## src/rtl/nes_bus_pkg.sv

```systemverilog
// Constants shared by the 2A03 CPU-bus glue (CPU, memory, PPU, OAM DMA):
// register addresses, bus cycle types and the OAM DMA state encoding.
package nes_bus_pkg;

  localparam logic [15:0] ADDR_OAMDMA  = 16'h4014;
  localparam logic [15:0] ADDR_OAMDATA = 16'h2004;

  localparam logic BUS_READ  = 1'b1;
  localparam logic BUS_WRITE = 1'b0;

  typedef enum logic [2:0] {
    ST_IDLE,
    ST_HALT,
    ST_ALIGN,
    ST_READ,
    ST_WRITE
  } dma_state_t;

  function automatic logic is_write_to(input logic [15:0] addr, input logic rw,
                                       input logic [15:0] target);
    return (rw == BUS_WRITE) && (addr == target);
  endfunction

  // DMA source address: the low byte never carries into the page.
  function automatic logic [15:0] dma_src_addr(input logic [7:0] page, input logic [7:0] count);
    return {page, count};
  endfunction

endpackage

```

## src/rtl/oam_dma_if.sv

```systemverilog
// CPU-bus view of the OAM DMA engine. The optional last_cycles status port
// exists only when OAM_DMA_CYCLE_COUNT_EN is defined.
interface oam_dma_if;

  logic [15:0] cpu_addr;
  logic        cpu_rw;
  logic [7:0]  cpu_wdata;
  logic [7:0]  bus_rdata;

  logic        rdy;
  logic        dma_own;
  logic [15:0] dma_addr;
  logic        dma_rw;
  logic [7:0]  dma_wdata;
  logic        dma_active;
`ifdef OAM_DMA_CYCLE_COUNT_EN
  logic [9:0]  last_cycles;
`endif

  modport master (
    input  cpu_addr, cpu_rw, cpu_wdata, bus_rdata,
`ifdef OAM_DMA_CYCLE_COUNT_EN
    output last_cycles,
`endif
    output rdy, dma_own, dma_addr, dma_rw, dma_wdata, dma_active
  );

  modport slave (
    output cpu_addr, cpu_rw, cpu_wdata, bus_rdata,
`ifdef OAM_DMA_CYCLE_COUNT_EN
    input  last_cycles,
`endif
    input  rdy, dma_own, dma_addr, dma_rw, dma_wdata, dma_active
  );

endinterface

```

## src/rtl/apu_cycle_parity.sv

```systemverilog
// APU get/put toggle: parity is 0 in "get" cycles and 1 in "put" cycles,
// starting from 0 after reset. Shared by OAM DMA and the APU frame counter.
module apu_cycle_parity (
  input  logic clk,
  input  logic rst,
  output logic parity
);

  logic parity_reg;

  always_ff @(posedge clk or posedge rst) begin
    if (rst) begin
      parity_reg <= 1'b0;
    end else begin
      parity_reg <= ~parity_reg;
    end
  end

  assign parity = parity_reg;

endmodule

```

## src/rtl/oam_dma.sv

```systemverilog
// 2A03 sprite DMA: a CPU write of page P to TRIGGER_ADDR halts the CPU and copies
// $PP00.. to the OAM port. Optional OAM_DMA_CYCLE_COUNT_EN adds the last_cycles status.
module oam_dma
  import nes_bus_pkg::*;
#(
  parameter logic [15:0] TRIGGER_ADDR  = ADDR_OAMDMA,
  parameter logic [15:0] OAM_PORT_ADDR = ADDR_OAMDATA,
  parameter int unsigned XFER_BYTES    = 256
) (
  input logic        clk,
  input logic        rst,
  oam_dma_if.master  bus
);

  localparam logic [7:0] LAST_COUNT = 8'(XFER_BYTES - 1);

  dma_state_t  state_reg;
  logic [7:0]  page_reg;
  logic [7:0]  count_reg;
  logic [7:0]  count_next;
  logic        parity;
  logic        trigger;
  logic        last_byte;

  logic        rdy_reg;
  logic        dma_own_reg;
  logic [15:0] dma_addr_reg;
  logic        dma_rw_reg;
  logic [7:0]  dma_wdata_reg;
  logic        dma_active_reg;

  apu_cycle_parity u_parity (
    .clk    (clk),
    .rst    (rst),
    .parity (parity)
  );

  assign trigger    = is_write_to(bus.cpu_addr, bus.cpu_rw, TRIGGER_ADDR);
  assign count_next = count_reg + 8'd1;
  assign last_byte  = (count_reg == LAST_COUNT);

  // Outputs are computed for the state being entered, so every output is a flop.
  always_ff @(posedge clk or posedge rst) begin
    if (rst) begin
      state_reg      <= ST_IDLE;
      page_reg       <= '0;
      count_reg      <= '0;
      rdy_reg        <= 1'b1;
      dma_own_reg    <= 1'b0;
      dma_addr_reg   <= '0;
      dma_rw_reg     <= BUS_READ;
      dma_wdata_reg  <= '0;
      dma_active_reg <= 1'b0;
    end else begin
      unique case (state_reg)
        ST_IDLE: begin
          if (trigger) begin
            page_reg       <= bus.cpu_wdata;
            count_reg      <= '0;
            rdy_reg        <= 1'b0;
            dma_active_reg <= 1'b1;
            state_reg      <= ST_HALT;
          end
        end
        ST_HALT: begin
          // The CPU only stops on a read cycle; parity==1 now means a get cycle follows.
          if (bus.cpu_rw == BUS_READ) begin
            if (parity) begin
              dma_own_reg  <= 1'b1;
              dma_rw_reg   <= BUS_READ;
              dma_addr_reg <= dma_src_addr(page_reg, count_reg);
              state_reg    <= ST_READ;
            end else begin
              state_reg    <= ST_ALIGN;
            end
          end
        end
        ST_ALIGN: begin
          dma_own_reg  <= 1'b1;
          dma_rw_reg   <= BUS_READ;
          dma_addr_reg <= dma_src_addr(page_reg, count_reg);
          state_reg    <= ST_READ;
        end
        ST_READ: begin
          dma_wdata_reg <= bus.bus_rdata;
          dma_rw_reg    <= BUS_WRITE;
          dma_addr_reg  <= OAM_PORT_ADDR;
          state_reg     <= ST_WRITE;
        end
        ST_WRITE: begin
          if (last_byte) begin
            rdy_reg        <= 1'b1;
            dma_own_reg    <= 1'b0;
            dma_active_reg <= 1'b0;
            state_reg      <= ST_IDLE;
          end else begin
            count_reg    <= count_next;
            dma_rw_reg   <= BUS_READ;
            dma_addr_reg <= dma_src_addr(page_reg, count_next);
            state_reg    <= ST_READ;
          end
        end
        default: begin
          state_reg <= ST_IDLE;
        end
      endcase
    end
  end

  assign bus.rdy        = rdy_reg;
  assign bus.dma_own    = dma_own_reg;
  assign bus.dma_addr   = dma_addr_reg;
  assign bus.dma_rw     = dma_rw_reg;
  assign bus.dma_wdata  = dma_wdata_reg;
  assign bus.dma_active = dma_active_reg;

`ifdef OAM_DMA_CYCLE_COUNT_EN
  logic [9:0] cyc_cnt_reg;
  logic [9:0] last_cycles_reg;

  // The total is captured from the count before the final WRITE cycle is added.
  always_ff @(posedge clk or posedge rst) begin
    if (rst) begin
      cyc_cnt_reg     <= '0;
      last_cycles_reg <= '0;
    end else if (state_reg == ST_IDLE) begin
      cyc_cnt_reg <= '0;
    end else begin
      cyc_cnt_reg <= cyc_cnt_reg + 10'd1;
      if (state_reg == ST_WRITE && last_byte) begin
        last_cycles_reg <= cyc_cnt_reg;
      end
    end
  end

  assign bus.last_cycles = last_cycles_reg;
`endif

endmodule

```

## src/flat_wrapper.sv

```systemverilog
// flat-port wrapper written by rule: the top's interface ports become plain ports
module oam_dma_flat import nes_bus_pkg::*;
#(
  parameter logic [15:0] TRIGGER_ADDR  = ADDR_OAMDMA,
  parameter logic [15:0] OAM_PORT_ADDR = ADDR_OAMDATA,
  parameter int unsigned XFER_BYTES    = 256
)
  (clk, rst, bus_cpu_addr, bus_cpu_rw, bus_cpu_wdata, bus_bus_rdata, bus_rdy, bus_dma_own, bus_dma_addr, bus_dma_rw, bus_dma_wdata, bus_dma_active);
  oam_dma_if bus_i ();
  input logic clk;
  input logic rst;
  input wire logic [$bits(bus_i.cpu_addr)-1:0] bus_cpu_addr;
  input wire logic [$bits(bus_i.cpu_rw)-1:0] bus_cpu_rw;
  input wire logic [$bits(bus_i.cpu_wdata)-1:0] bus_cpu_wdata;
  input wire logic [$bits(bus_i.bus_rdata)-1:0] bus_bus_rdata;
  output wire logic [$bits(bus_i.rdy)-1:0] bus_rdy;
  output wire logic [$bits(bus_i.dma_own)-1:0] bus_dma_own;
  output wire logic [$bits(bus_i.dma_addr)-1:0] bus_dma_addr;
  output wire logic [$bits(bus_i.dma_rw)-1:0] bus_dma_rw;
  output wire logic [$bits(bus_i.dma_wdata)-1:0] bus_dma_wdata;
  output wire logic [$bits(bus_i.dma_active)-1:0] bus_dma_active;
  assign bus_i.cpu_addr = bus_cpu_addr;
  assign bus_i.cpu_rw = bus_cpu_rw;
  assign bus_i.cpu_wdata = bus_cpu_wdata;
  assign bus_i.bus_rdata = bus_bus_rdata;
  assign bus_rdy = bus_i.rdy;
  assign bus_dma_own = bus_i.dma_own;
  assign bus_dma_addr = bus_i.dma_addr;
  assign bus_dma_rw = bus_i.dma_rw;
  assign bus_dma_wdata = bus_i.dma_wdata;
  assign bus_dma_active = bus_i.dma_active;
  oam_dma #(.TRIGGER_ADDR(TRIGGER_ADDR), .OAM_PORT_ADDR(OAM_PORT_ADDR), .XFER_BYTES(XFER_BYTES)) u_core (.clk(clk), .rst(rst), .bus(bus_i));
endmodule
```

## config.mk

```make
export PLATFORM = asap7
export DESIGN_NAME = oam_dma_flat
export DESIGN_NICKNAME = d
export VERILOG_FILES = /design/src/rtl/nes_bus_pkg.sv /design/src/rtl/oam_dma_if.sv /design/src/rtl/apu_cycle_parity.sv /design/src/rtl/oam_dma.sv /design/src/flat_wrapper.sv
export SDC_FILE = /design/constraint.sdc
export NUM_CORES = 1
export LEC_CHECK = 0
export BUFFER_PORTS_ARGS = -buffer_cell BUFx4_ASAP7_75t_R
export CORE_MARGIN = 1.2
export CORE_UTILIZATION = 45
export CORNER = BC
export DETAILED_ROUTE_END_ITERATION = 10
export MAX_ROUTING_LAYER = M5
export PLACE_DENSITY = 0.78
export SLEW_MARGIN = 0
export SYNTH_ARGS = -nofsm -noshare
export SYNTH_HDL_FRONTEND = slang
export SYNTH_SLANG_ARGS = --single-unit
export TNS_END_PERCENT = 20
```

## constraint.sdc

```tcl
# times in ps, capacitances in fF
create_clock -name clk -period 200 [get_ports clk]
set_input_delay 20 -clock clk [delete_from_list [all_inputs] [get_ports clk]]
set_output_delay 20 -clock clk [all_outputs]
set_load 2 [all_outputs]
```

==> results.txt <==
number of violations reported at the end of detailed-routing iteration 0: 44
Total Routed Length: 696 um
clock period minus final worst setup slack: 202.4 ps
end of the worst register-to-register path: u_core.count_reg[0]
# placed instances: 434
failing checks: negative setup slack
cell type with the largest total area after synthesis: DFFASRHQNx1_ASAP7_75t_R
Clock transition at path regs: 33 ps
Setup crit end kind: flip-flop
Max H-tree Level: 2
clock tree from TritonCTS: done
sequence of cells on the critical path: OR4x2 > OR4x2 > BUFx6f > NAND2x2 > OAI21x1 > OAI21x1
top cell type's share of synthesized area: 0.5073
fraction of final layout cells sized beyond drive strength 1: 0.4256
Synth warnings: 1
largest fanout on the critical path: 5
setup repair after global routing missed its margin: true
kind of launch point of the worst setup path: flip-flop
r2r setup slk: -2 ps
detailed placer's ending HPWL: 552.5 um
distinct cell type count of the synthesized netlist: 30
Die Width: 11.33 um
top cells by count, synth: DFFASRHQNx1_ASAP7_75t_R, INVx1_ASAP7_75t_R, OA21x2_ASAP7_75t_R
proportion of synthesized chip area in sequential cells: 0.5073
number of failing setup endpoints in the final timing report: 9
worst path arrival time: 230 ps
final slew viol count: 0
Starting Density: 0.4688
Post-Synthesis Mean Instance Area: 0.1458 um2
maximum number of pins on one net before global-route repair: 23
synth top area cells: DFFASRHQNx1_ASAP7_75t_R, OA21x2_ASAP7_75t_R, INVx1_ASAP7_75t_R, OAI21x1_ASAP7_75t_R, OR3x1_ASAP7_75t_R
count of state elements after synthesis: 48
flip-flop count of the largest register after layout: 16
Hold/Removal Path Class: in2reg
routability congestion estimate: 0.6342
Final WS setup: -2.380 ps
power density cells: 40970 nW/um2
antenna-violating nets left: 0
part of the cycle the worst path needs: 1.012
core area: 76.52 um2
setup tns final: -7.655 ps
Clk Latency, worst-skew pair: 43 ps
post-detailed-route DRC marker count: 0
logic depth of the worst register-to-register path: 6
CTS Sinks: 48
Crit-path slowest cell: DFFASRHQNx1_ASAP7_75t_R
clock tree root buffer cell: BUFx2_ASAP7_75t_R
layout filler cell count: 419
status: finished, violations left
area overhead of the layout relative to synthesis: 38.01%
drt wl/cell: 1.533 um
overall power after layout: 2.028 mW
multi-input combinational cell area: 14.93 um2
maximum frequency from static timing analysis: 4.941 GHz
post-route insts no fill: 454
worst hold path cell count: 3
Chip Height: 11.33 um
worst setup path class: reg2reg
final-report hold violation count: 0
total clock buffers created by CTS: 5
number of iterations in the first detailed-routing pass: 3
global-route total usage across every layer: 0.08918
vias per cell: 5.927
port buffer count: 62
Worst Hold Launch: bus_bus_rdata[4]
Slew headroom: 0.7264
synthesized netlist cell count: 246
register cell area after layout: 18.20 um2
layout net count: 424
maximum clock skew at final layout: 5.534 ps
Max VDD drop: 10.39 mV
die area: 128.3 um2
clock buffer depth: 2
number of global-route vias before repair: 2626
data required time at the worst endpoint: 227 ps
dominant cell by count in the synthesized netlist: DFFASRHQNx1_ASAP7_75t_R
ANT cells: 0
maximum single-stage delay on the critical path: 49 ps
number of vias in the routed layout: 2691
proportion of register bits with asynchronous set or reset after synthesis: 1.000
Primary FF master, synth: DFFASRHQNx1_ASAP7_75t_R
max-capacitance violation count: 0
R2R Path Start: u_core.count_reg[3]
netlist area before placement: 35.87 um2
number of top-level design ports: 63
first-pass GRT wire length: 1.139 mm
LEAKAGE: 29.33 nW
residual overflow from global routing: 0
total number of placement rows: 32
Worst Tran Pin Value: 87.54 ps
Hold Crit Endpoint: u_core.bus.dma_wdata[4]
[report_power, final]
| group | total, mW | leakage (nW) | switching [mW] | internal [mW] |
|---|---|---|---|---|
| logic | 1.20 | 22.6 | 0.579 | 0.624 |
| registers | 0.609 | 6.01 | 0.0734 | 0.536 |
| clock network | 0.216 | 0.680 | 0.121 | 0.0953 |
[worst max path at each step]
stage | to | from | slack [ps] | depth (start not counted)
floorplan | u_core.bus.dma_addr[13] | u_core.count_reg[1] | -20 | 7
global placement | u_core.bus.dma_addr[7] | u_core.count_reg[2] | 6 | 6
global route | u_core.count_reg[0] | u_core.count_reg[3] | -7 | 6
finish | u_core.count_reg[0] | u_core.count_reg[3] | -2 | 6
CTS | u_core.bus.dma_addr[6] | u_core.count_reg[2] | -2 | 5
detailed placement | u_core.bus.dma_addr[7] | u_core.count_reg[2] | 4 | 6
[metrics by stage]
step | util | worst slack (ps) | cell area [um2] | hold slack (ps)
final | 0.6469 | -2.380 | 49.50 | 4.035
after global routing | 0.6469 | -7.190 | 49.50 | 0.9420
after CTS | 0.6410 | -1.636 | 49.05 | 3.614
after detailed placement | 0.6210 | 3.633 | 47.52 | 34.32
after global placement | 0.6210 | 6.085 | 47.52 | 33.48
after floorplan | - | -20.35 | 38.13 | 24.88
[cell families (layout without fill, tap and decap cells)]
| family | Yosys count | in the layout | share of synthesized area |
|---|---|---|---|
| other | 1 | 48 | 0.001220 |
| flip-flops | 48 | 48 | 0.5073 |
| buffers and inverters | 55 | 151 | 0.08211 |
| AO/OA/AOI/OAI | 72 | 73 | 0.2252 |
| XOR/XNOR | 1 | 1 | 0.004472 |
| AND/OR/NAND/NOR | 69 | 69 | 0.1797 |
[placed cells by master, fill, tap and decap left out, types with 3 or more instances in the layout]
master                   instances
DFFASRHQNx1_ASAP7_75t_R         48
AO21x1_ASAP7_75t_R              10
BUFx2_ASAP7_75t_R               14
AOI22x1_ASAP7_75t_R              3
INVx1_ASAP7_75t_R               46
BUFx4_ASAP7_75t_R               62
NAND2x1_ASAP7_75t_R             11
OA21x2_ASAP7_75t_R              24
AND2x2_ASAP7_75t_R               5
OR5x1_ASAP7_75t_R                4
OA211x2_ASAP7_75t_R              6
NOR2x1_ASAP7_75t_R               3
OR4x1_ASAP7_75t_R                4
OR3x1_ASAP7_75t_R               17
BUFx3_ASAP7_75t_R               21
AOI21x1_ASAP7_75t_R              9
OAI21x1_ASAP7_75t_R             17
OR2x2_ASAP7_75t_R               15
BUFx6f_ASAP7_75t_R               4
TIEHIx1_ASAP7_75t_R             48
[area by class of cell]
type                       count  share of cell area
clock inverter                 1            0.002062
tap                           64             0.03770
clock buffer                   7             0.01561
tie                           48             0.04242
sequential                    48              0.3676
multi-input combinational    143              0.3016
timing repair buffer          97              0.1923
inverter                      46             0.04065
[critical path, delay by kind of cell, from the launching register on]
family                 cells  cell delay (ps)
buffers and inverters      1               18
AND/OR/NAND/NOR            3               82
AO/OA/AOI/OAI              2               37
flip-flops                 1               49
[timing repair]
| item | CTS | global route |
|---|---|---|
| endpoints found under the hold margin | 15 | 0 |
| setup buffers | 0 | 2 |
| gates resized for setup | 0 | 2 |
| endpoints found under the setup margin | 6 | 24 |
| pin swaps | 1 | 10 |
| hold buffers | 9 | 0 |
| gates cloned | 0 | 1 |
[per-layer routing]
metal	wire length, um	global-route usage
M2	253	0.1437
M3	338	0.1400
M4	74	0.02395
M5	29	0.02679
M6	0	-
M7	0	-
Power figures use the tool's default switching activity.
